Note: the PDK is modified. The flow below ran on IHP SG13G2 with a modified .lib file, in which the cells' delays, pin capacitances and power were randomly rescaled. The results are therefore not those of the original IHP SG13G2. The other PDK files (.lef, .gds, wire RC) are unchanged.

==> src/rtl/core_lsu.sv <==
// Load/store execution stage: runs one load/store per issue against data memory,
// or against stdin/stdout when the address hits IO_ADDR.
module core_lsu #(
  parameter int                ADDR_W  = 8,
  parameter int                DATA_W  = 16,
  parameter logic [ADDR_W-1:0] IO_ADDR = 8'hFF
) (
  input  logic              clk_i,
  input  logic              rst_ni,
  input  logic              req_en_i,
  input  logic              req_wen_i,
  input  logic              req_kind_i,
  input  logic [3:0]        req_rd_i,
  input  logic [ADDR_W-1:0] req_imm_i,
  input  logic [DATA_W-1:0] req_rt_i,
  input  logic [DATA_W-1:0] req_rd_data_i,
  output logic              busy_o,
  output logic              done_o,
  output logic              mem_req_o,
  output logic              mem_we_o,
  output logic [ADDR_W-1:0] mem_addr_o,
  output logic [DATA_W-1:0] mem_wdata_o,
  input  logic              mem_gnt_i,
  input  logic              mem_rvalid_i,
  input  logic [DATA_W-1:0] mem_rdata_i,
  input  logic              stdin_valid_i,
  input  logic [DATA_W-1:0] stdin_data_i,
  output logic              stdin_ready_o,
  output logic              stdout_valid_o,
  output logic [DATA_W-1:0] stdout_data_o,
  input  logic              stdout_ready_i,
  output logic              wb_en_o,
  output logic [3:0]        wb_addr_o,
  output logic [DATA_W-1:0] wb_data_o
);

  typedef enum logic [2:0] {
    S_IDLE, S_MEM_REQ, S_MEM_WAIT, S_IO_IN, S_IO_OUT, S_WB, S_DONE
  } state_t;

  state_t            state_q;
  logic [ADDR_W-1:0] addr_q;
  logic              wen_q;
  logic [3:0]        rd_q;
  logic [DATA_W-1:0] data_q;
  logic [ADDR_W-1:0] req_addr;
  logic              unused_rt_hi;

  assign req_addr     = req_kind_i ? req_imm_i : req_rt_i[ADDR_W-1:0];
  assign unused_rt_hi = ^req_rt_i[DATA_W-1:ADDR_W];

  // data_q holds the store word on the way out and the loaded word on the way back
  always_ff @(posedge clk_i or negedge rst_ni) begin
    if (!rst_ni) begin
      state_q <= S_IDLE;
      addr_q  <= '0;
      wen_q   <= 1'b0;
      rd_q    <= '0;
      data_q  <= '0;
    end else begin
      case (state_q)
        S_IDLE: begin
          if (req_en_i) begin
            addr_q <= req_addr;
            wen_q  <= req_wen_i;
            rd_q   <= req_rd_i;
            data_q <= req_rd_data_i;
            if (req_addr == IO_ADDR) state_q <= req_wen_i ? S_IO_OUT : S_IO_IN;
            else                     state_q <= S_MEM_REQ;
          end
        end
        S_MEM_REQ: begin
          if (mem_gnt_i) begin
            if (wen_q) begin
              state_q <= S_DONE;
            end else if (mem_rvalid_i) begin
              data_q  <= mem_rdata_i;
              state_q <= S_WB;
            end else begin
              state_q <= S_MEM_WAIT;
            end
          end
        end
        S_MEM_WAIT: begin
          if (mem_rvalid_i) begin
            data_q  <= mem_rdata_i;
            state_q <= S_WB;
          end
        end
        S_IO_IN: begin
          if (stdin_valid_i) begin
            data_q  <= stdin_data_i;
            state_q <= S_WB;
          end
        end
        S_IO_OUT: if (stdout_ready_i) state_q <= S_DONE;
        S_WB:     state_q <= S_IDLE;
        S_DONE:   state_q <= S_IDLE;
        default:  state_q <= S_IDLE;
      endcase
    end
  end

  // Outputs decode straight from the registered state; data buses are gated to zero outside their phase
  assign busy_o         = (state_q != S_IDLE);
  assign done_o         = (state_q == S_WB) || (state_q == S_DONE);
  assign mem_req_o      = (state_q == S_MEM_REQ);
  assign mem_we_o       = mem_req_o && wen_q;
  assign mem_addr_o     = mem_req_o ? addr_q : '0;
  assign mem_wdata_o    = (mem_req_o && wen_q) ? data_q : '0;
  assign stdin_ready_o  = (state_q == S_IO_IN);
  assign stdout_valid_o = (state_q == S_IO_OUT);
  assign stdout_data_o  = stdout_valid_o ? data_q : '0;
  assign wb_en_o        = (state_q == S_WB) && (rd_q != 4'd0);
  assign wb_addr_o      = (state_q == S_WB) ? rd_q : 4'd0;
  assign wb_data_o      = (state_q == S_WB) ? data_q : '0;

endmodule
==> config.mk <==
export PLATFORM = ihp-sg13g2
export DESIGN_NAME = core_lsu
export DESIGN_NICKNAME = d
export VERILOG_FILES = /design/src/rtl/core_lsu.sv
export SDC_FILE = /design/constraint.sdc
export NUM_CORES = 1
export LEC_CHECK = 0
export BUFFER_PORTS_ARGS = -buffer_cell sg13g2_buf_2
export CAP_MARGIN = 20
export CORE_MARGIN = 24
export CORE_UTILIZATION = 43
export DETAILED_ROUTE_END_ITERATION = 8
export LIB_FILES = /design/modified/sg13g2_stdcell_typ_1p20V_25C.lib
export PLACE_DENSITY = 0.78
export RECOVER_POWER = 100
export SYNTH_ARGS = -nofsm -noshare
export SYNTH_HDL_FRONTEND = slang
export SYNTH_SLANG_ARGS = --single-unit
==> constraint.sdc <==
create_clock -name clk_i -period 1.5 [get_ports clk_i]
set_input_delay 0.15 -clock clk_i [delete_from_list [all_inputs] [get_ports clk_i]]
set_output_delay 0.15 -clock clk_i [all_outputs]
set_load 0.005 [all_outputs]
==> ihp-sg13g2_excerpts/config.mk <==
# Some lines of ihp-sg13g2/config.mk
# A value set with ?= is a default, which the design's own settings replace.
export DONT_USE_CELLS += \
sg13g2_lgcp_1 \
sg13g2_sighold \
sg13g2_slgcp_1 \
sg13g2_dfrbp_2
export MIN_ROUTING_LAYER    ?= Metal2
export MAX_ROUTING_LAYER    ?= Metal5
==> ihp-sg13g2_excerpts/tech.lef <==
# Some lines of ihp-sg13g2/lef/sg13g2_tech.lef
LAYER Metal1
  TYPE ROUTING ;
  DIRECTION HORIZONTAL ;
  PITCH 0.42 ;
  WIDTH 0.16 ;
END Metal1
LAYER Metal2
  TYPE ROUTING ;
  DIRECTION VERTICAL ;
  PITCH 0.48 ;
  WIDTH 0.20 ;
END Metal2
LAYER Metal3
  TYPE ROUTING ;
  DIRECTION HORIZONTAL ;
  PITCH 0.42 ;
  WIDTH 0.20 ;
END Metal3
LAYER Metal4
  TYPE ROUTING ;
  DIRECTION VERTICAL ;
  PITCH 0.48 ;
  WIDTH 0.20 ;
END Metal4
LAYER Metal5
  TYPE ROUTING ;
  DIRECTION HORIZONTAL ;
  PITCH 0.42 ;
  WIDTH 0.20 ;
END Metal5
# Some lines of ihp-sg13g2/lef/sg13g2_stdcell.lef
SITE CoreSite
  CLASS CORE ;
  SIZE 0.48 BY 3.78 ;
END CoreSite
==> ihp-sg13g2_excerpts/setRC.tcl <==
# Some lines of ihp-sg13g2/setRC.tcl
# Resistance in kohm and capacitance in pF, per um of wire. Final timing uses extracted values instead.
set_layer_rc -layer Metal2 -resistance 2.53519E-03 -capacitance 1.69121E-04
set_layer_rc -layer Metal3 -resistance 1.54329E-03 -capacitance 1.82832E-04
set_layer_rc -layer Metal4 -resistance 6.31424E-04 -capacitance 1.66454E-04
set_layer_rc -layer Metal5 -resistance 6.84051E-04 -capacitance 8.57431E-05
set_wire_rc -signal -resistance 2.07259E-03 -capacitance 1.73072E-04
set_wire_rc -clock -resistance 2.48603E-03 -capacitance 1.44812E-04
==> ihp-sg13g2_excerpts/modified/cells.lib <==
/* modified .lib: these are not the original PDK's values */
/* Excerpt of the modified library that the flow read. Cells: for some kinds of gate, the type with
   the most instances after synthesis (run 1). It also covers part of the worst setup path after
   layout (run 1). Some of that path's arcs have their delay table, with only the index points near
   the path's slews and loads. Further tables are examples, with their first few index points only.
   Other cells, attributes and tables are omitted. */
/* /design/modified/sg13g2_stdcell_typ_1p20V_25C.lib (modified) */
library (sg13g2_stdcell_typ_1p20V_25C) {
  delay_model : table_lookup;
  capacitive_load_unit (1,pf);
  leakage_power_unit : "1pW";
  time_unit : "1ns";
  voltage_unit : "1V";
  input_threshold_pct_fall : 50;
  input_threshold_pct_rise : 50;
  nom_voltage : 1.2;
  output_threshold_pct_fall : 50;
  output_threshold_pct_rise : 50;
  slew_lower_threshold_pct_fall : 20;
  slew_lower_threshold_pct_rise : 20;
  slew_upper_threshold_pct_fall : 80;
  slew_upper_threshold_pct_rise : 80;
  power_lut_template (POWER_7x7ds1) {
    variable_1 : input_transition_time;
    variable_2 : total_output_net_capacitance;
  }
  lu_table_template (TIMING_DELAY_7x7ds1) {
    variable_1 : input_net_transition;
    variable_2 : total_output_net_capacitance;
  }
  power_lut_template (passive_POWER_7x1ds1) {
    variable_1 : input_transition_time;
  }
  cell (sg13g2_a21oi_1) {
    area : 9.072;
    cell_leakage_power : 140.807;
    pin (Y) {
      direction : "output";
      function : "!((A1*A2)+B1)";
      max_capacitance : 0.3;
      timing () {
        related_pin : "A1";
        timing_sense : negative_unate;
        timing_type : combinational;
        cell_rise (TIMING_DELAY_7x7ds1) {
          index_1 ("0.0186, 0.0966, 0.174");
          index_2 ("0.001, 0.0234");
          values ( \
            "0.0619215, 0.235888", \
            "0.0958951, 0.278734", \
            "0.114492, 0.314757" \
          );
        }
      }
    }
    pin (A1) {
      direction : "input";
      capacitance : 0.00409893;
      rise_capacitance : 0.00406085;
      fall_capacitance : 0.00413701;
    }
    pin (A2) {
      direction : "input";
      capacitance : 0.00414731;
      rise_capacitance : 0.00421032;
      fall_capacitance : 0.0040843;
    }
    pin (B1) {
      direction : "input";
      capacitance : 0.00391447;
      rise_capacitance : 0.00401037;
      fall_capacitance : 0.00381859;
    }
  }
  cell (sg13g2_and2_1) {
    area : 9.072;
    cell_leakage_power : 181.645;
    pin (X) {
      direction : "output";
      function : "(A*B)";
      max_capacitance : 0.3;
      timing () {
        related_pin : "B";
        timing_sense : positive_unate;
        timing_type : combinational;
        cell_rise (TIMING_DELAY_7x7ds1) {
          index_1 ("0.0186, 0.0966");
          index_2 ("0.001, 0.0234, 0.039");
          values ( \
            "0.0751163, 0.148089, 0.194295", \
            "0.107889, 0.181699, 0.227964" \
          );
        }
      }
      internal_power () {
        related_pin : "B";
        rise_power (POWER_7x7ds1) {
          index_1 ("0.0186, 0.0966, 0.174");
          index_2 ("0.001, 0.0234, 0.039");
          values ( \
            "0.00770789, 0.00810488, 0.0081072", \
            "0.00746471, 0.00782009, 0.00791511", \
            "0.00742041, 0.00771665, 0.00775094" \
          );
        }
      }
    }
    pin (A) {
      direction : "input";
      capacitance : 0.00310192;
      rise_capacitance : 0.00310413;
      fall_capacitance : 0.0030997;
    }
    pin (B) {
      direction : "input";
      capacitance : 0.00309407;
      rise_capacitance : 0.00315919;
      fall_capacitance : 0.00302894;
    }
  }
  cell (sg13g2_and2_2) {
    area : 10.8864;
    pin (X) {
      direction : "output";
      function : "(A*B)";
      max_capacitance : 0.6;
      timing () {
        related_pin : "B";
        timing_sense : positive_unate;
        timing_type : combinational;
        cell_rise (TIMING_DELAY_7x7ds1) {
          index_1 ("0.0186, 0.0966");
          index_2 ("0.001, 0.0468");
          values ( \
            "0.0915646, 0.174071", \
            "0.127185, 0.21044" \
          );
        }
      }
    }
    pin (A) {
      direction : "input";
      capacitance : 0.00309714;
      rise_capacitance : 0.00310202;
      fall_capacitance : 0.00309225;
    }
    pin (B) {
      direction : "input";
      capacitance : 0.00311493;
      rise_capacitance : 0.00318592;
      fall_capacitance : 0.00304394;
    }
  }
  cell (sg13g2_buf_1) {
    area : 7.2576;
    pin (X) {
      direction : "output";
      function : "A";
      max_capacitance : 0.3;
      timing () {
        related_pin : "A";
        timing_sense : positive_unate;
        timing_type : combinational;
        cell_rise (TIMING_DELAY_7x7ds1) {
          index_1 ("0.0966, 0.174, 0.3294");
          index_2 ("0.001, 0.0234, 0.039");
          values ( \
            "0.132759, 0.238765, 0.3086", \
            "0.166061, 0.273246, 0.342949", \
            "0.212653, 0.324326, 0.393898" \
          );
        }
      }
    }
    pin (A) {
      direction : "input";
      capacitance : 0.00228602;
      rise_capacitance : 0.00231566;
      fall_capacitance : 0.00225639;
    }
  }
  cell (sg13g2_buf_2) {
    area : 9.072;
    cell_leakage_power : 177.914;
    pin (X) {
      direction : "output";
      function : "A";
      max_capacitance : 0.6;
      timing () {
        related_pin : "A";
        timing_sense : positive_unate;
        timing_type : combinational;
        cell_rise (TIMING_DELAY_7x7ds1) {
          index_1 ("0.0186, 0.0966");
          index_2 ("0.001, 0.0468");
          values ( \
            "0.0897093, 0.201923", \
            "0.149613, 0.263557" \
          );
        }
      }
    }
    pin (A) {
      direction : "input";
      capacitance : 0.00264545;
      rise_capacitance : 0.00268963;
      fall_capacitance : 0.00260128;
    }
  }
  cell (sg13g2_dfrbpq_1) {
    area : 48.9888;
    cell_leakage_power : 403.308;
    pin (Q) {
      direction : "output";
      function : "IQ";
      max_capacitance : 0.3;
    }
    pin (CLK) {
      direction : "input";
      capacitance : 0.00396064;
      rise_capacitance : 0.00424617;
      fall_capacitance : 0.00362752;
      internal_power () {
        rise_power (passive_POWER_7x1ds1) {
          index_1 ("0.0186, 0.0966");
          values ( \
            "0.0133666, 0.0128992" \
          );
        }
      }
    }
    pin (D) {
      direction : "input";
      capacitance : 0.00203006;
      rise_capacitance : 0.00201563;
      fall_capacitance : 0.0020445;
    }
    pin (RESET_B) {
      direction : "input";
      capacitance : 0.00727392;
      rise_capacitance : 0.00728812;
      fall_capacitance : 0.00726208;
    }
    ff (IQ,IQN) {
      clear : "RESET_B'";
      clocked_on : "CLK";
      next_state : "D";
    }
  }
  cell (sg13g2_dfrbpq_2) {
    area : 50.8032;
    pin (Q) {
      direction : "output";
      function : "IQ";
      max_capacitance : 0.6;
      timing () {
        related_pin : "CLK";
        timing_sense : non_unate;
        timing_type : rising_edge;
        cell_rise (TIMING_DELAY_7x7ds1) {
          index_1 ("0.0186, 0.0966");
          index_2 ("0.001, 0.0468, 0.078");
          values ( \
            "0.231121, 0.330158, 0.39027", \
            "0.282939, 0.381963, 0.442029" \
          );
        }
      }
    }
    pin (CLK) {
      direction : "input";
      capacitance : 0.00397406;
      rise_capacitance : 0.00426007;
      fall_capacitance : 0.00364037;
    }
    pin (D) {
      direction : "input";
      capacitance : 0.00203529;
      rise_capacitance : 0.00202106;
      fall_capacitance : 0.00204953;
    }
    pin (RESET_B) {
      direction : "input";
      capacitance : 0.00733693;
      rise_capacitance : 0.00735174;
      fall_capacitance : 0.00732459;
    }
    ff (IQ,IQN) {
      clear : "RESET_B'";
      clocked_on : "CLK";
      next_state : "D";
    }
  }
  cell (sg13g2_inv_2) {
    area : 7.2576;
    cell_leakage_power : 119.658;
    pin (Y) {
      direction : "output";
      function : "!(A)";
      max_capacitance : 0.6;
      timing () {
        related_pin : "A";
        timing_sense : negative_unate;
        timing_type : combinational;
        cell_rise (TIMING_DELAY_7x7ds1) {
          index_1 ("0.0186, 0.0966, 0.174");
          index_2 ("0.001, 0.0468, 0.078");
          values ( \
            "0.0225311, 0.106221, 0.160712", \
            "0.042416, 0.159662, 0.216338", \
            "0.0520714, 0.201732, 0.26521" \
          );
        }
      }
    }
    pin (A) {
      direction : "input";
      capacitance : 0.00578838;
      rise_capacitance : 0.00589193;
      fall_capacitance : 0.00568482;
    }
  }
  cell (sg13g2_mux2_1) {
    area : 18.144;
    cell_leakage_power : 214.315;
    pin (X) {
      direction : "output";
      function : "(!S*A0)+(S*A1)";
      max_capacitance : 0.3;
      timing () {
        related_pin : "A0";
        timing_sense : positive_unate;
        timing_type : combinational;
        cell_rise (TIMING_DELAY_7x7ds1) {
          index_1 ("0.0186, 0.0966, 0.174");
          index_2 ("0.001, 0.0234, 0.039");
          values ( \
            "0.10809, 0.204709, 0.265441", \
            "0.156678, 0.253753, 0.314617", \
            "0.189742, 0.288039, 0.349098" \
          );
        }
      }
      internal_power () {
        related_pin : "S";
        rise_power (POWER_7x7ds1) {
          index_1 ("0.0186, 0.0966");
          index_2 ("0.001, 0.0234, 0.039");
          values ( \
            "0.00753372, 0.00784962, 0.00787244", \
            "0.00745791, 0.00775779, 0.00780626" \
          );
        }
      }
    }
    pin (A0) {
      direction : "input";
      capacitance : 0.00372594;
      rise_capacitance : 0.00378283;
      fall_capacitance : 0.00366903;
    }
    pin (A1) {
      direction : "input";
      capacitance : 0.00386538;
      rise_capacitance : 0.00392205;
      fall_capacitance : 0.00380871;
    }
    pin (S) {
      direction : "input";
      capacitance : 0.00676742;
      rise_capacitance : 0.00682943;
      fall_capacitance : 0.0067054;
    }
  }
  cell (sg13g2_nand2_1) {
    area : 7.2576;
    cell_leakage_power : 70.6837;
    pin (Y) {
      direction : "output";
      function : "!(A*B)";
      max_capacitance : 0.3;
    }
    pin (A) {
      direction : "input";
      capacitance : 0.00317452;
      rise_capacitance : 0.0032204;
      fall_capacitance : 0.00312864;
    }
    pin (B) {
      direction : "input";
      capacitance : 0.00327593;
      rise_capacitance : 0.00340563;
      fall_capacitance : 0.00314622;
    }
  }
  cell (sg13g2_nand2b_1) {
    area : 9.072;
    pin (Y) {
      direction : "output";
      function : "!(!A_N*B)";
      max_capacitance : 0.3;
      timing () {
        related_pin : "B";
        timing_sense : negative_unate;
        timing_type : combinational;
        cell_fall (TIMING_DELAY_7x7ds1) {
          index_1 ("0.0186, 0.0966");
          index_2 ("0.001, 0.0234, 0.039");
          values ( \
            "0.0370983, 0.129856, 0.192533", \
            "0.0599457, 0.164607, 0.22819" \
          );
        }
      }
    }
    pin (A_N) {
      direction : "input";
      capacitance : 0.0024664;
      rise_capacitance : 0.00249931;
      fall_capacitance : 0.00243349;
    }
    pin (B) {
      direction : "input";
      capacitance : 0.00332791;
      rise_capacitance : 0.00345808;
      fall_capacitance : 0.00319774;
    }
  }
  cell (sg13g2_nor2_1) {
    area : 7.2576;
    cell_leakage_power : 91.2159;
    pin (Y) {
      direction : "output";
      function : "!(A+B)";
      max_capacitance : 0.3;
    }
    pin (A) {
      direction : "input";
      capacitance : 0.00407451;
      rise_capacitance : 0.00403632;
      fall_capacitance : 0.0041127;
    }
    pin (B) {
      direction : "input";
      capacitance : 0.00391154;
      rise_capacitance : 0.00401031;
      fall_capacitance : 0.00381276;
    }
  }
  cell (sg13g2_nor2_2) {
    area : 10.8864;
    pin (Y) {
      direction : "output";
      function : "!(A+B)";
      max_capacitance : 0.3;
      timing () {
        related_pin : "B";
        timing_sense : negative_unate;
        timing_type : combinational;
        cell_rise (TIMING_DELAY_7x7ds1) {
          index_1 ("0.0186, 0.0966");
          index_2 ("0.001, 0.0234, 0.039");
          values ( \
            "0.0406898, 0.130106, 0.189917", \
            "0.0675762, 0.174547, 0.235702" \
          );
        }
      }
    }
    pin (A) {
      direction : "input";
      capacitance : 0.00777645;
      rise_capacitance : 0.00771518;
      fall_capacitance : 0.00783771;
    }
    pin (B) {
      direction : "input";
      capacitance : 0.00750979;
      rise_capacitance : 0.0077065;
      fall_capacitance : 0.00731306;
    }
  }
  cell (sg13g2_o21ai_1) {
    area : 9.072;
    cell_leakage_power : 121.574;
    pin (Y) {
      direction : "output";
      function : "!((A1+A2)*B1)";
      max_capacitance : 0.3;
      timing () {
        related_pin : "A1";
        timing_sense : negative_unate;
        timing_type : combinational;
        cell_rise (TIMING_DELAY_7x7ds1) {
          index_1 ("0.0186, 0.0966");
          index_2 ("0.001, 0.0234");
          values ( \
            "0.062831, 0.210209", \
            "0.0896274, 0.24067" \
          );
        }
      }
    }
    pin (A1) {
      direction : "input";
      capacitance : 0.00384357;
      rise_capacitance : 0.00394917;
      fall_capacitance : 0.00373797;
    }
    pin (A2) {
      direction : "input";
      capacitance : 0.00380828;
      rise_capacitance : 0.0040214;
      fall_capacitance : 0.00359517;
    }
    pin (B1) {
      direction : "input";
      capacitance : 0.00365898;
      rise_capacitance : 0.00376157;
      fall_capacitance : 0.00355639;
    }
  }
  cell (sg13g2_or2_1) {
    area : 9.072;
    cell_leakage_power : 125.236;
    pin (X) {
      direction : "output";
      function : "(A+B)";
      max_capacitance : 0.3;
      timing () {
        related_pin : "A";
        timing_sense : positive_unate;
        timing_type : combinational;
        cell_rise (TIMING_DELAY_7x7ds1) {
          index_1 ("0.0186, 0.0966, 0.174");
          index_2 ("0.001, 0.0234, 0.039");
          values ( \
            "0.055803, 0.121118, 0.164116", \
            "0.0925951, 0.158428, 0.201479", \
            "0.116322, 0.183015, 0.226026" \
          );
        }
      }
    }
    pin (A) {
      direction : "input";
      capacitance : 0.00251812;
      rise_capacitance : 0.00250849;
      fall_capacitance : 0.00252775;
    }
    pin (B) {
      direction : "input";
      capacitance : 0.00234306;
      rise_capacitance : 0.00239594;
      fall_capacitance : 0.00229018;
    }
  }
  cell (sg13g2_xnor2_1) {
    area : 14.5152;
    cell_leakage_power : 243.459;
    pin (Y) {
      direction : "output";
      function : "!(A^B)";
      max_capacitance : 0.3;
      timing () {
        related_pin : "A";
        timing_sense : non_unate;
        timing_type : combinational;
        cell_rise (TIMING_DELAY_7x7ds1) {
          index_1 ("0.0186, 0.0966, 0.174");
          index_2 ("0.001, 0.0234");
          values ( \
            "0.0864898, 0.2964", \
            "0.130281, 0.347547", \
            "0.157485, 0.391724" \
          );
        }
      }
    }
    pin (A) {
      direction : "input";
      capacitance : 0.00685858;
      rise_capacitance : 0.00689908;
      fall_capacitance : 0.00681809;
    }
    pin (B) {
      direction : "input";
      capacitance : 0.00620774;
      rise_capacitance : 0.00623372;
      fall_capacitance : 0.00618175;
    }
  }
}
(results with the modified .lib)
* Word level (Yosys, flattened, before mapping)
Index checks and enable logic that the tools add are counted.
** Storage, ports and cells
- Input port bits :: 85
- Word-level logic and storage cells :: 50
- Output and inout bits :: 67
- Register bits :: 32
** Cells by class
- Eq/ne operators :: 13
- Reductions and logical operators :: 10
- Muxes and demuxes :: 22
** Operator list (count)
- 2-to-1 mux 16 bit :: 8
- case mux 16 bit (4 select lines) :: 1
- 2-to-1 mux 3 bit :: 9
- 2-to-1 mux 8 bit :: 2
- case mux 3 bit (5 select lines) :: 1
- AND reduction 5 bit :: 2
- equality test 3 bit, second input constant :: 3
- equality test 8 bit, second input constant :: 1
- != test 2 bit, second input constant :: 4
- nonzero test 4 bit :: 2
- equality test 3 x 2 -> 1 bit, second input constant :: 2
- 2-to-1 mux 4 bit :: 1
- != test 2 x 1 -> 1 bit, second input constant :: 2
- equality test 3 x 1 -> 1 bit, second input constant :: 1
- zero test 3 bit :: 1
- nonzero test 3 bit :: 1
- logical AND 1 bit :: 2
- AND reduction 2 bit :: 1
- logical OR 1 bit :: 1

* Depth between registers and ports, before layout
Gate-level depths: netlist (run 1).
- Depth after elaboration :: 5
- Mapped depth :: 7
- Depth with buffers taken out :: 4

* Worst setup path before layout (run 1)
No wires, ideal clock.
- Path kind :: register to register
- Start point :: register state_q[0]
- End point :: register data_q[10]
- Slack :: -0.174 ns
- Buffers on the path :: 2
- Data arrival time :: 1.499 ns
- Required time :: 1.324 ns
- Cell stages (with the launch flop) :: 7
- Period minus slack after synthesis :: 1.674 ns
- Setup time :: 0.176 ns
- Path through :: dfrbpq_1 > buf_16 > mux2_1 > o21ai_1 > a21oi_2 > buf_8 > mux2_1
** On the way
- Word-level cells in the longest chain between the ends :: 3
- Elaborated cells between the ends (all ways) :: 11
- Classes of those cells :: eq/ne (7); mux (1); reduce/logical (3)
** RTL lines
- start: declaration :: line 41 : state_t state_q;
- start signal: assignment :: line 68 : if (req_addr == IO_ADDR) state_q <= req_wen_i ? S_IO_OUT : S_IO_IN;
- equality test 3 x 1 -> 1 bit, or another cell as far along :: line 61 : case (state_q)
- != test 2 bit (no line), or another cell as far along
- AND reduction 5 bit (no line)
- end signal: assignment :: line 67 : data_q <= req_rd_data_i;
- end signal: assignment :: line 77 : data_q <= mem_rdata_i;
- end signal: assignment :: line 86 : data_q <= mem_rdata_i;
- end: declaration :: line 45 : logic [DATA_W-1:0] data_q;
Several ways; a longest one is shown, not always the timed one.
A chain may end at the register's enable or synchronous reset.

* Worst setup path in the final report (run 1)
- Start point :: register state_q[0]
- End point :: output port mem_wdata_o[12]
** On the way
- Word-level cells in the longest chain between the ends :: 3
** RTL lines
- equality test 3 x 1 -> 1 bit :: line 107 : assign mem_req_o = (state_q == S_MEM_REQ);
- logical AND 1 bit :: line 110 : assign mem_wdata_o = (mem_req_o && wen_q) ? data_q : '0;
- 2-to-1 mux 16 bit :: line 110
- end: declaration :: line 22 : output logic [DATA_W-1:0] mem_wdata_o,
No other way between the ends.

* Cells and area after synthesis (run 1), for the excerpt's cell types
** Cells by type
- and2_1 :: count 63, area 571.5 µm²
- o21ai_1 :: count 44, area 399.2 µm²
- mux2_1 :: count 37, area 671.3 µm²
- dfrbpq_1 :: count 32, area 1567.6 µm²
- a21oi_1 :: count 26, area 235.9 µm²
- nor2_1 :: count 19, area 137.9 µm²
- or2_1 :: count 17, area 154.2 µm²
- nand2_1 :: count 12, area 87.1 µm²
- buf_2 :: count 10, area 90.7 µm²
- buf_1 :: count 10, area 72.6 µm²
- nand2b_1 :: count 2, area 18.1 µm²
- inv_2 :: count 2, area 14.5 µm²
- xnor2_1 :: count 1, area 14.5 µm²
- nor2_2 :: count 1, area 10.9 µm²
- other types (18) :: count 41, area 565.9 µm²
- total :: count 317, area 4612.1 µm²

* Slew, load and delay along the final worst setup path (run 1)
With extracted wires. A load is pins plus wire; the timer also models wire resistance, so a delay can differ from the table's value at that load.
** Start of the path
- Path kind :: register to output
- Launch clock arrival :: 0.3927 ns
** Arc by arc
- dfrbpq_2 :: arc CLK to Q, edge in and out rise to rise, wire delay to the input 0.0000 ns, input slew 0.0746 ns, load 0.0450 pF, cell delay 0.3631 ns, arrival at the output 0.7559 ns
- buf_1 :: arc A to X, edge in and out rise to rise, wire delay to the input 0.0003 ns, input slew 0.1389 ns, load 0.0077 pF, cell delay 0.1827 ns, arrival at the output 0.9388 ns
- nand2b_1 :: arc B to Y, edge in and out rise to fall, wire delay to the input 0.0002 ns, input slew 0.0698 ns, load 0.0113 pF, cell delay 0.0982 ns, arrival at the output 1.0371 ns
- nor2_2 :: arc B to Y, edge in and out fall to rise, wire delay to the input 0.0001 ns, input slew 0.0784 ns, load 0.0079 pF, cell delay 0.0928 ns, arrival at the output 1.1300 ns
- and2_2 :: arc B to X, edge in and out rise to rise, wire delay to the input 0.0001 ns, input slew 0.0765 ns, load 0.0331 pF, cell delay 0.1755 ns, arrival at the output 1.3056 ns
- buf_8 :: arc A to X, edge in and out rise to rise, wire delay to the input 0.0013 ns, input slew 0.0900 ns, load 0.0452 pF, cell delay 0.1724 ns, arrival at the output 1.4792 ns
- and2_1 :: arc B to X, edge in and out rise to rise, wire delay to the input 0.0006 ns, input slew 0.0596 ns, load 0.0055 pF, cell delay 0.1069 ns, arrival at the output 1.5868 ns
- buf_2 :: arc A to X, edge in and out rise to rise, wire delay to the input 0.0001 ns, input slew 0.0397 ns, load 0.0096 pF, cell delay 0.1271 ns, arrival at the output 1.7140 ns
** End of the path
- Data arrival time :: 1.7142 ns
- Required time :: 1.3500 ns
- Slack :: -0.3642 ns

(results with the modified .lib)
==> results of run 1 <==
==> cells in the final DEF, fill, tap and decap left out, drive strengths merged <==
master,n
or2,17
nor2,20
nand3,5
nor2b,10
a22oi,4
buf,238
dlygate4sd3,1
mux4,1
nor3,3
xnor2,1
o21ai,44
a21o,1
and4,2
nor4,1
inv,4
a21oi,27
mux2,37
nand2,12
or4,1
and2,63
nand2b,3
and3,2
dfrbpq,32
==> critical path, stage by stage, from the launching register on <==
cell and delay, ns:
dfrbpq_2 0.36, buf_1 0.18, nand2b_1 0.10, nor2_2 0.09
and2_2 0.18, buf_8 0.17, and2_1 0.11, buf_2 0.13
==> flip-flops by register name, indices dropped and copies added, names as in the netlist <==
signal and count:
rd_q 4, data_q 16, addr_q 8, wen_q 1
state_q 3
==> area by class of cell <==
| cell class | instances | area (µm²) | area share, % |
|---|---|---|---|
| clock buffer | 16 | 181 | 2.63 |
| inverter | 4 | 38.1 | 0.553 |
| multi-input combinational | 254 | 2700 | 39.2 |
| sequential | 32 | 1570 | 22.8 |
| timing repair buffer | 223 | 2400 | 34.8 |
==> metal layers <==
layer	vias up	share of wire [%]
Metal1	1519	-
Metal2	1308	53
Metal3	93	43
Metal4	0	3.8
Metal5	-	0
==> power by group <==
group	switching (mW)	internal, mW	total, mW
Sequential	0.256	2.13	2.38
Clock	0.251	0.324	0.575
Combinational	1.54	2.13	3.66
==> per-stage QoR <==
step	std cells	utilization, %
after detailed placement	493	61.5
after global placement	493	61.5
after global routing	529	67.9
after floorplan	317	-
final	529	67.9
after CTS	528	67.5
==> what timing repair did <==
action,in CTS,in global routing
hold buffers,1,0
endpoints found under the setup margin,90,99
pin swaps,12,1
setup buffers,19,1
gates cloned,0,0
resized for setup,36,8
endpoints found under the hold margin,1,0
==> logic make-up after synthesis <==
family	Yosys count	synth area share, %
compound gates	76	15.3
simple gates	139	27.0
flops	32	34.0
mux	38	15.4
xor+xnor	1	0.315
buf+inv	31	8.03
==> worst paths after layout <==
check                                               to                    from
worst max register to register       wen_q$_DFFE_PN0P_  state_q[0]$_DFFE_PN0P_
worst min-delay path               rd_q[2]$_DFFE_PN0P_             req_rd_i[2]
max in group asynchronous        data_q[1]$_DFFE_PN0P_                  rst_ni
worst min register to register   addr_q[2]$_DFFE_PN0P_   addr_q[2]$_DFFE_PN0P_
min in group asynchronous       state_q[1]$_DFFE_PN0P_                  rst_ni
worst max-delay path                   mem_wdata_o[12]  state_q[0]$_DFFE_PN0P_
==> results.py, run 1 <==
metrics = {
    "global_route": {
        "antenna_found_initial": 0,
        "grt_pass1_vias": 2945,
        "grt_start_max_net_pins": 9,
        "grt_usage_pct": 8.03,
        "use_metal4_pct": 0,
        "use_metal2_pct": 20.7,
        "metal3_usage_pct": 12.4,
        "grt_busiest_layer": "Metal2",
        "grt_pass1_wl_mm": 20.7,
        "grt-ovfl-total": 0,
    },
    "cells_and_area": {
        "finalNetCount": 609,
        "fillers": 509,
        "synthToLayoutAreaGrowth_pct": 49.4,
        "drive_above_1_share_pct": 38.6,
        "postLayoutCellArea_mm2": 0.00689,
        "antenna_cells": 0,
    },
    "synth": {
        "yosys-top-cells-count": "and2_1, o21ai_1, mux2_1",
        "yosysUniqueCellTypes": 32,
        "yosysTopAreaCell": "dfrbpq_1",
        "syn_avg_cell_area_um2": 14.5,
        "syn_inst": 317,
        "synth.area.top_cells": "dfrbpq_1, mux2_1, and2_1, o21ai_1, a21oi_1",
        "ys_warn_count": 1,
        "synth_flop_cell": "dfrbpq_1",
        "synth_most_common_cell": "and2_1",
        "yosysSeqAreaShare_pct": 34.0,
        "synth_nets": 402,
        "synth_top_area_share_pct": 34.0,
        "synth_seq_cells": 32,
        "synth_area_mm2": 0.00461,
    },
    "critical_path": {
        "timing.reg2reg.setup_slack_ns": -0.29,
        "path_class": "reg2out",
        "crit_path_end_kind": "primary output",
        "rr_worst_depth": 8,
        "start_kind": "register",
        "crit_required_ns": 1.35,
        "crit_path_max_fanout": 8,
        "cp.arrival_ns": 1.71,
    },
    "clock_network": {
        "cts_root_buffer": "buf_4",
        "clk_latency_ns": 0.40,
        "cts_buffer_depth": 2,
        "tritoncts": "built",
        "cts_made_buffers": 9,
        "clkTransAtPathRegs_ns": 0.07,
        "cts.sink_count": 32,
        "htreeDepth": 3,
    },
    "routing": {
        "wl_per_cell_um": 26.2,
        "wl_metal3_mm": 5.98,
        "dr.first_iter.drc_count": 197,
        "first_pass_iters": 4,
        "drtAntennaViolNets": 0,
        "vias": 2920,
        "viasPerCell": 5.52,
        "wl_mm": 13.9,
        "drc": 0,
        "metal2_length_mm": 7.37,
        "wl_metal4_um": 528,
    },
    "hold_path": {
        "hold_depth": 2,
        "holdCritPathClass": "in2reg",
    },
    "sta": {
        "fin_ws_ns": -0.364,
        "drv_slew": 0,
        "rsz0062_at_grt": "true",
        "max_freq_mhz": 536,
        "setup_viol": 99,
        "hold_viol": 0,
        "clock-skew-final_ns": 0.0125,
        "drv_fanout": 0,
        "tns_ns": -26.22,
        "final.period_utilization_pct": 124,
        "worstMarginPinSlew_ns": 0.494,
        "hold_slack_ns": 0.0449,
        "fin_crit_ns": 1.86,
        "maxSlewHeadroom_pct": 80.3,
    },
    "placement": {
        "pre_cts_slack_ns": -0.136,
        "gp_congestion": 0.579,
        "portBuffers": 143,
        "place_hpwl_mm": 11.3,
        "dpl_cell_area_mm2": 0.00624,
    },
    "outcome": {
        "failed_checks": "setup timing",
        "status": "finished with violations",
    },
    "floorplan": {
        "ios": 152,
        "taps": 0,
        "start_util_pct": 45.5,
        "dieHeight_um": 152,
        "dieArea_mm2": 0.0230,
        "core_area_mm2": 0.0101,
        "placementRows": 26,
        "chipWidth_um": 152,
    },
    "flow_run": {
        "cap_violations": 0,
    },
    "pwr": {
        "vdd_drop_max_v": 0.0119,
        "finalPower_mw": 6.62,
        "powerDensity_mw_per_mm2": 960,
        "p_leak_nw": 241,
    },
}
Note: power is estimated with default switching activity, not from simulation.
==> run 2: changes to the inputs <==
CTS_BUF_LIST = sg13g2_buf_16   (was unset)
(results with the modified .lib)
==> results.py, run 2 (synthesis results as in run 1) <==
metrics = {
    "global_route": {
        "antenna_found_initial": 0,
        "grt_usage_pct": 8.02,
        "grt_pass1_wl_mm": 20.5,
        "grt_pass1_vias": 2945,
        "grt-ovfl-total": 0,
        "grt_start_max_net_pins": 9,
    },
    "placement": {
        "dpl_cell_area_mm2": 0.00624,
        "place_hpwl_mm": 11.3,
        "portBuffers": 143,
        "gp_congestion": 0.579,
        "pre_cts_slack_ns": -0.136,
    },
    "critical_path": {
        "start_kind": "register",
        "crit_path_end": "done_o",
        "crit_path_end_kind": "primary output",
        "worst_r2r_endpoint": "data_q[15]$_DFFE_PN0P_",
        "path_class": "reg2out",
        "crit_path_max_fanout": 8,
        "cp.arrival_ns": 1.66,
        "crit_required_ns": 1.35,
        "crit_path_start": "state_q[0]$_DFFE_PN0P_",
        "r2r-start": "state_q[0]$_DFFE_PN0P_",
        "timing.reg2reg.setup_slack_ns": -0.31,
        "rr_worst_depth": 7,
    },
    "routing": {
        "vias": 2921,
        "first_pass_iters": 4,
        "wl_mm": 14.3,
        "drtAntennaViolNets": 0,
        "wl_per_cell_um": 27.2,
        "drc": 0,
        "viasPerCell": 5.57,
        "dr.first_iter.drc_count": 175,
    },
    "sta": {
        "clock-skew-final_ns": 0.00395,
        "rsz0062_at_grt": "true",
        "hold_viol": 0,
        "drv_fanout": 0,
        "drv_slew": 0,
        "fin_ws_ns": -0.313,
        "worstMarginPinSlew_ns": 0.488,
        "fin_crit_ns": 1.81,
        "final.period_utilization_pct": 121,
        "max_freq_mhz": 552,
        "maxSlewHeadroom_pct": 80.5,
        "hold_slack_ns": 0.127,
        "tns_ns": -16.98,
        "setup_viol": 98,
    },
    "clock_network": {
        "hold_buffers": 0,
        "cts_made_buffers": 9,
        "cts.sink_count": 32,
        "tritoncts": "built",
        "clk_latency_ns": 0.28,
        "clkTransAtPathRegs_ns": 0.04,
        "htreeDepth": 3,
        "cts_buffer_depth": 2,
        "cts_root_buffer": "buf_16",
    },
    "pwr": {
        "powerDensity_mw_per_mm2": 1050,
        "p_leak_nw": 241,
        "finalPower_mw": 7.50,
        "vdd_drop_max_v": 0.00731,
    },
    "floorplan": {
        "start_util_pct": 45.5,
        "placementRows": 26,
        "taps": 0,
        "chipWidth_um": 152,
        "dieArea_mm2": 0.0230,
        "core_area_mm2": 0.0101,
        "ios": 152,
        "dieHeight_um": 152,
    },
    "cells_and_area": {
        "regArea_mm2": 0.00157,
        "synthToLayoutAreaGrowth_pct": 54.8,
        "antenna_cells": 0,
        "final_common_cell": "buf_2",
        "multi_input_area_mm2": 0.00270,
        "regMostFlops": "data_q",
        "postLayoutCellArea_mm2": 0.00714,
        "largest_reg_flops": 16,
        "fillers": 463,
        "final_cell_mix": "buf_2, and2_1, o21ai_1",
        "finalNetCount": 604,
        "reg_top3": "data_q (16), addr_q (8), rd_q (4)",
        "drive_above_1_share_pct": 38.7,
    },
    "outcome": {
        "failed_checks": "setup timing",
        "status": "finished with violations",
    },
    "hold_path": {
        "min-delay-start": "stdout_ready_i",
        "holdCritPathClass": "in2reg",
    },
    "flow_run": {
        "cap_violations": 0,
    },
}
-- run 2: worst max-delay path, stage by stage, from the launching register on --
cell,delay [ns]
dfrbpq_2,0.32
buf_1,0.18
buf_8,0.16
buf_16,0.13
buf_16,0.13
xnor2_1,0.17
nor2_1,0.13
buf_2,0.18
-- run 2: metrics by stage --
step / util (%) / cells
floorplan: - / 317
global placement: 61.5 / 493
detailed placement: 61.5 / 493
CTS: 68.2 / 517
global route: 70.4 / 524
finish: 70.4 / 524
-- run 2: worst min path at each step --
stage | to | slack, ns | cells past startpoint
floorplan | addr_q[0]$_DFFE_PN0P_ | 0.28 | 0
global placement | addr_q[4]$_DFFE_PN0P_ | 0.36 | 2
detailed placement | addr_q[2]$_DFFE_PN0P_ | 0.36 | 2
CTS | state_q[1]$_DFFE_PN0P_ | 0.11 | 3
global route | state_q[1]$_DFFE_PN0P_ | 0.13 | 3
finish | state_q[1]$_DFFE_PN0P_ | 0.13 | 3
-- run 2: area by class of cell --
class,instances,area share (%)
Clock buffer,9,5.72
Inverter,4,0.534
Timing Repair Buffer,218,33.4
Multi-Input combinational cell,254,37.8
Sequential cell,32,22.0
Clock inverter,7,0.534
-- run 2: repair_timing --
item,CTS,global route
pin swaps,7,4
setup endpoints to repair,86,98
setup buffers,9,7
resized for setup,20,25
-- run 2: layer usage --
metal | global-route usage [%] | wire, µm | vias up
Metal1 | - | - | 1508
Metal5 | 0 | 0 | -
Metal4 | 0 | 487 | 0
Metal3 | 12.4 | 6050 | 81
Metal2 | 20.6 | 7710 | 1332
-- run 2: where the power goes --
part           switching (mW)  internal [mW]
Clock                   0.362           1.05
Sequential              0.263           2.14
Combinational            1.56           2.12
Total                    2.19           5.31
==> run 3: changes to the inputs <==
ABC_AREA = 1   (was unset)
PLACE_DENSITY = 0.79   (was 0.78)
(results with the modified .lib)
==> results.py, run 3 <==
metrics = {
    "sta": {
        "clock-skew-final_ns": 0.00408,
        "hold_viol": 0,
        "rsz0062_at_grt": "true",
        "drv_fanout": 0,
        "max_freq_mhz": 607,
        "final.period_utilization_pct": 110,
        "fin_crit_ns": 1.65,
        "setup_viol": 89,
        "tns_ns": -6.19,
        "drv_slew": 0,
        "worstMarginPinSlew_ns": 0.513,
        "maxSlewHeadroom_pct": 79.6,
        "fin_ws_ns": -0.149,
    },
    "pwr": {
        "powerDensity_mw_per_mm2": 1010,
        "p_leak_nw": 202,
        "netSwitchingFraction_pct": 32.0,
        "seqPwrFrac_pct": 33.0,
        "p_int_mw": 4.98,
        "vdd_drop_max_v": 0.0193,
        "power.net_switching_mw": 2.35,
        "combPwrFrac_pct": 48.1,
        "p_clk_share_pct": 18.9,
    },
    "floorplan": {
        "dieHeight_um": 149,
        "placementRows": 25,
        "ios": 152,
        "start_util_pct": 46.0,
        "taps": 0,
        "core_area_mm2": 0.00948,
        "chipWidth_um": 149,
        "dieArea_mm2": 0.0221,
    },
    "routing": {
        "viasPerCell": 5.37,
        "first_pass_iters": 5,
        "metal2_length_mm": 8.91,
        "drc": 0,
        "vias": 3124,
        "wl_mm": 15.8,
        "dr.first_iter.drc_count": 198,
        "drtAntennaViolNets": 0,
        "wl_metal3_mm": 6.11,
        "wl_metal4_um": 736,
        "wl_per_cell_um": 27.1,
    },
    "clock_network": {
        "cts_buffer_depth": 2,
        "htreeDepth": 3,
        "clk_latency_ns": 0.28,
        "cts.sink_count": 32,
        "clkTransAtPathRegs_ns": 0.04,
        "hold_buffers": 0,
        "tritoncts": "built",
        "cts_root_buffer": "buf_16",
        "cts_made_buffers": 9,
    },
    "global_route": {
        "grt_start_max_net_pins": 9,
        "grt_usage_pct": 8.67,
        "grt_pass1_vias": 2944,
        "grt_pass1_wl_mm": 20.7,
        "grt-ovfl-total": 0,
        "antenna_found_initial": 0,
    },
    "critical_path": {
        "worstPathCellList": "buf_2 > o21ai_1 > nand2b_2 > nand3_1 > nor2_2 > buf_8 > buf_1 > nand2_1 > o21ai_1",
        "crit_required_ns": 1.59,
        "start_kind": "register",
        "crit_path_start": "state_q[0]$_DFFE_PN0P_",
        "cp_common_cell": "o21ai_1",
        "cp_top_family": "buffers and inverters",
        "crit_path_end_kind": "register",
        "crit_buf_inv": 3,
        "crit_path_max_fanout": 6,
        "slowest_delay_ns": 0.31,
        "path_class": "reg2reg",
        "r2r-start": "state_q[0]$_DFFE_PN0P_",
        "cp.arrival_ns": 1.74,
        "cp_slowest_cell": "dfrbpq_2",
    },
    "placement": {
        "dpl_cell_area_mm2": 0.00588,
        "dpl.cell_count": 551,
        "portBuffers": 143,
        "pre_cts_slack_ns": -0.0467,
        "place_hpwl_mm": 11.3,
        "gp_congestion": 0.580,
    },
    "synth": {
        "yosys-top-cells-count": "nand2_1, inv_1, dfrbpq_1",
        "syn_inst": 376,
        "syn_avg_cell_area_um2": 11.6,
        "yosysTopAreaCell": "dfrbpq_1",
        "ys_warn_count": 1,
        "synth_area_mm2": 0.00436,
        "synth_top_area_share_pct": 36.0,
        "yosysUniqueCellTypes": 22,
        "synth_seq_cells": 32,
        "synth.area.top_cells": "dfrbpq_1, nand2_1, inv_1, nand3_1, o21ai_1",
        "yosysSeqAreaShare_pct": 36.0,
        "synth_most_common_cell": "nand2_1",
        "synth_nets": 461,
        "synth_flop_cell": "dfrbpq_1",
    },
    "cells_and_area": {
        "finalNetCount": 669,
        "fillers": 391,
        "synthToLayoutAreaGrowth_pct": 67.0,
        "reg_top3": "data_q (16), addr_q (8), rd_q (4)",
        "final_cell_mix": "buf_2, nand2_1, inv_1",
        "fin_cells": 582,
        "postLayoutCellArea_mm2": 0.00728,
        "antenna_cells": 0,
        "regMostFlops": "data_q",
        "largest_reg_flops": 16,
        "drive_above_1_share_pct": 48.5,
        "final_common_cell": "buf_2",
        "final_util_pct": 76.7,
    },
    "hold_path": {
        "min-delay-start": "req_rd_i[0]",
        "holdCritPathClass": "in2reg",
    },
    "outcome": {
        "status": "finished with violations",
        "failed_checks": "setup timing",
    },
    "flow_run": {
        "cap_violations": 0,
    },
}
-- run 3: changes by cell type after synthesis, moves of 4 or more --
cell / before / now
a22oi_1: 4 / 0
buf_2: 10 / 4
and2_1: 63 / 0
buf_1: 10 / 2
nand2b_1: 2 / 6
nand2_2: 0 / 9
nand3_1: 5 / 25
inv_1: 1 / 81
o21ai_1: 44 / 25
mux2_1: 37 / 12
nand2_1: 12 / 137
nor2b_1: 10 / 1
a21oi_1: 26 / 0
or2_1: 17 / 0
-- run 3: path summary, 6_finish.rpt --
kind / end / slack, ns / cells past startpoint
worst max-delay path: data_q[9]$_DFFE_PN0P_ / -0.15 / 9
worst min-delay path: rd_q[0]$_DFFE_PN0P_ / 0.18 / 2
worst max register to register: data_q[9]$_DFFE_PN0P_ / -0.15 / 9
worst min register to register: addr_q[1]$_DFFE_PN0P_ / 0.47 / 1
max in group asynchronous: data_q[6]$_DFFE_PN0P_ / 0.40 / 2
min in group asynchronous: state_q[0]$_DFFE_PN0P_ / 0.42 / 1
-- run 3: final cells by class --
type                       instances  area, µm²  area share, %
clock buffer                       9        408           5.61
inverter                          85        584           8.03
multi-input combinational        245       2250           30.9
sequential                        32       1570           21.6
timing repair buffer             211       2460           33.9
-- run 3: what timing repair did --
item | CTS | global route
resized for setup | 84 | 58
setup buffers | 19 | 6
endpoints found under the setup margin | 86 | 97
pin swaps | 5 | 9
-- run 3: routing by layer --
metal | track usage (%) | vias to the layer above | part of all wire [%]
Metal1 | - | 1556 | -
Metal2 | 23.6 | 1421 | 57
Metal3 | 12.4 | 145 | 39
Metal4 | 0 | 2 | 4.7
Metal5 | 0 | - | 0.051
-- run 3: cells by family after synthesis --
| logic type | Yosys count | share of synthesized area (%) |
|---|---|---|
| multiplexers | 12 | 5.00 |
| buffers and inverters | 99 | 16.2 |
| flip-flops | 32 | 36.0 |
| AO/OA/AOI/OAI | 25 | 5.21 |
| AND/OR/NAND/NOR | 208 | 37.6 |
-- run 3: power groups by stage --
stage | Combinational, mW | Sequential [mW] | Clock [mW]
global route | 3.80 | 2.46 | 1.43
global placement | 2.27 | 2.35 | 0
finish | 3.52 | 2.42 | 1.39
floorplan | 1.49 | 2.30 | 0
detailed placement | 2.33 | 2.37 | 0
CTS | 2.84 | 2.39 | 1.39
-- run 3: through the flow --
step,power [mW],hold slack [ns]
final,7.33,0.177
after global routing,7.68,0.163
after CTS,6.62,0.152
after detailed placement,4.70,0.438
after global placement,4.62,0.436
after floorplan,3.79,0.284
-- run 3: worst register-to-register path: stages, from the launching register on --
cell and delay [ns]:
dfrbpq_2 0.31, buf_2 0.19, o21ai_1 0.09, nand2b_2 0.05, nand3_1 0.14, nor2_2 0.19, buf_8 0.21, buf_1 0.14
nand2_1 0.08, o21ai_1 0.06
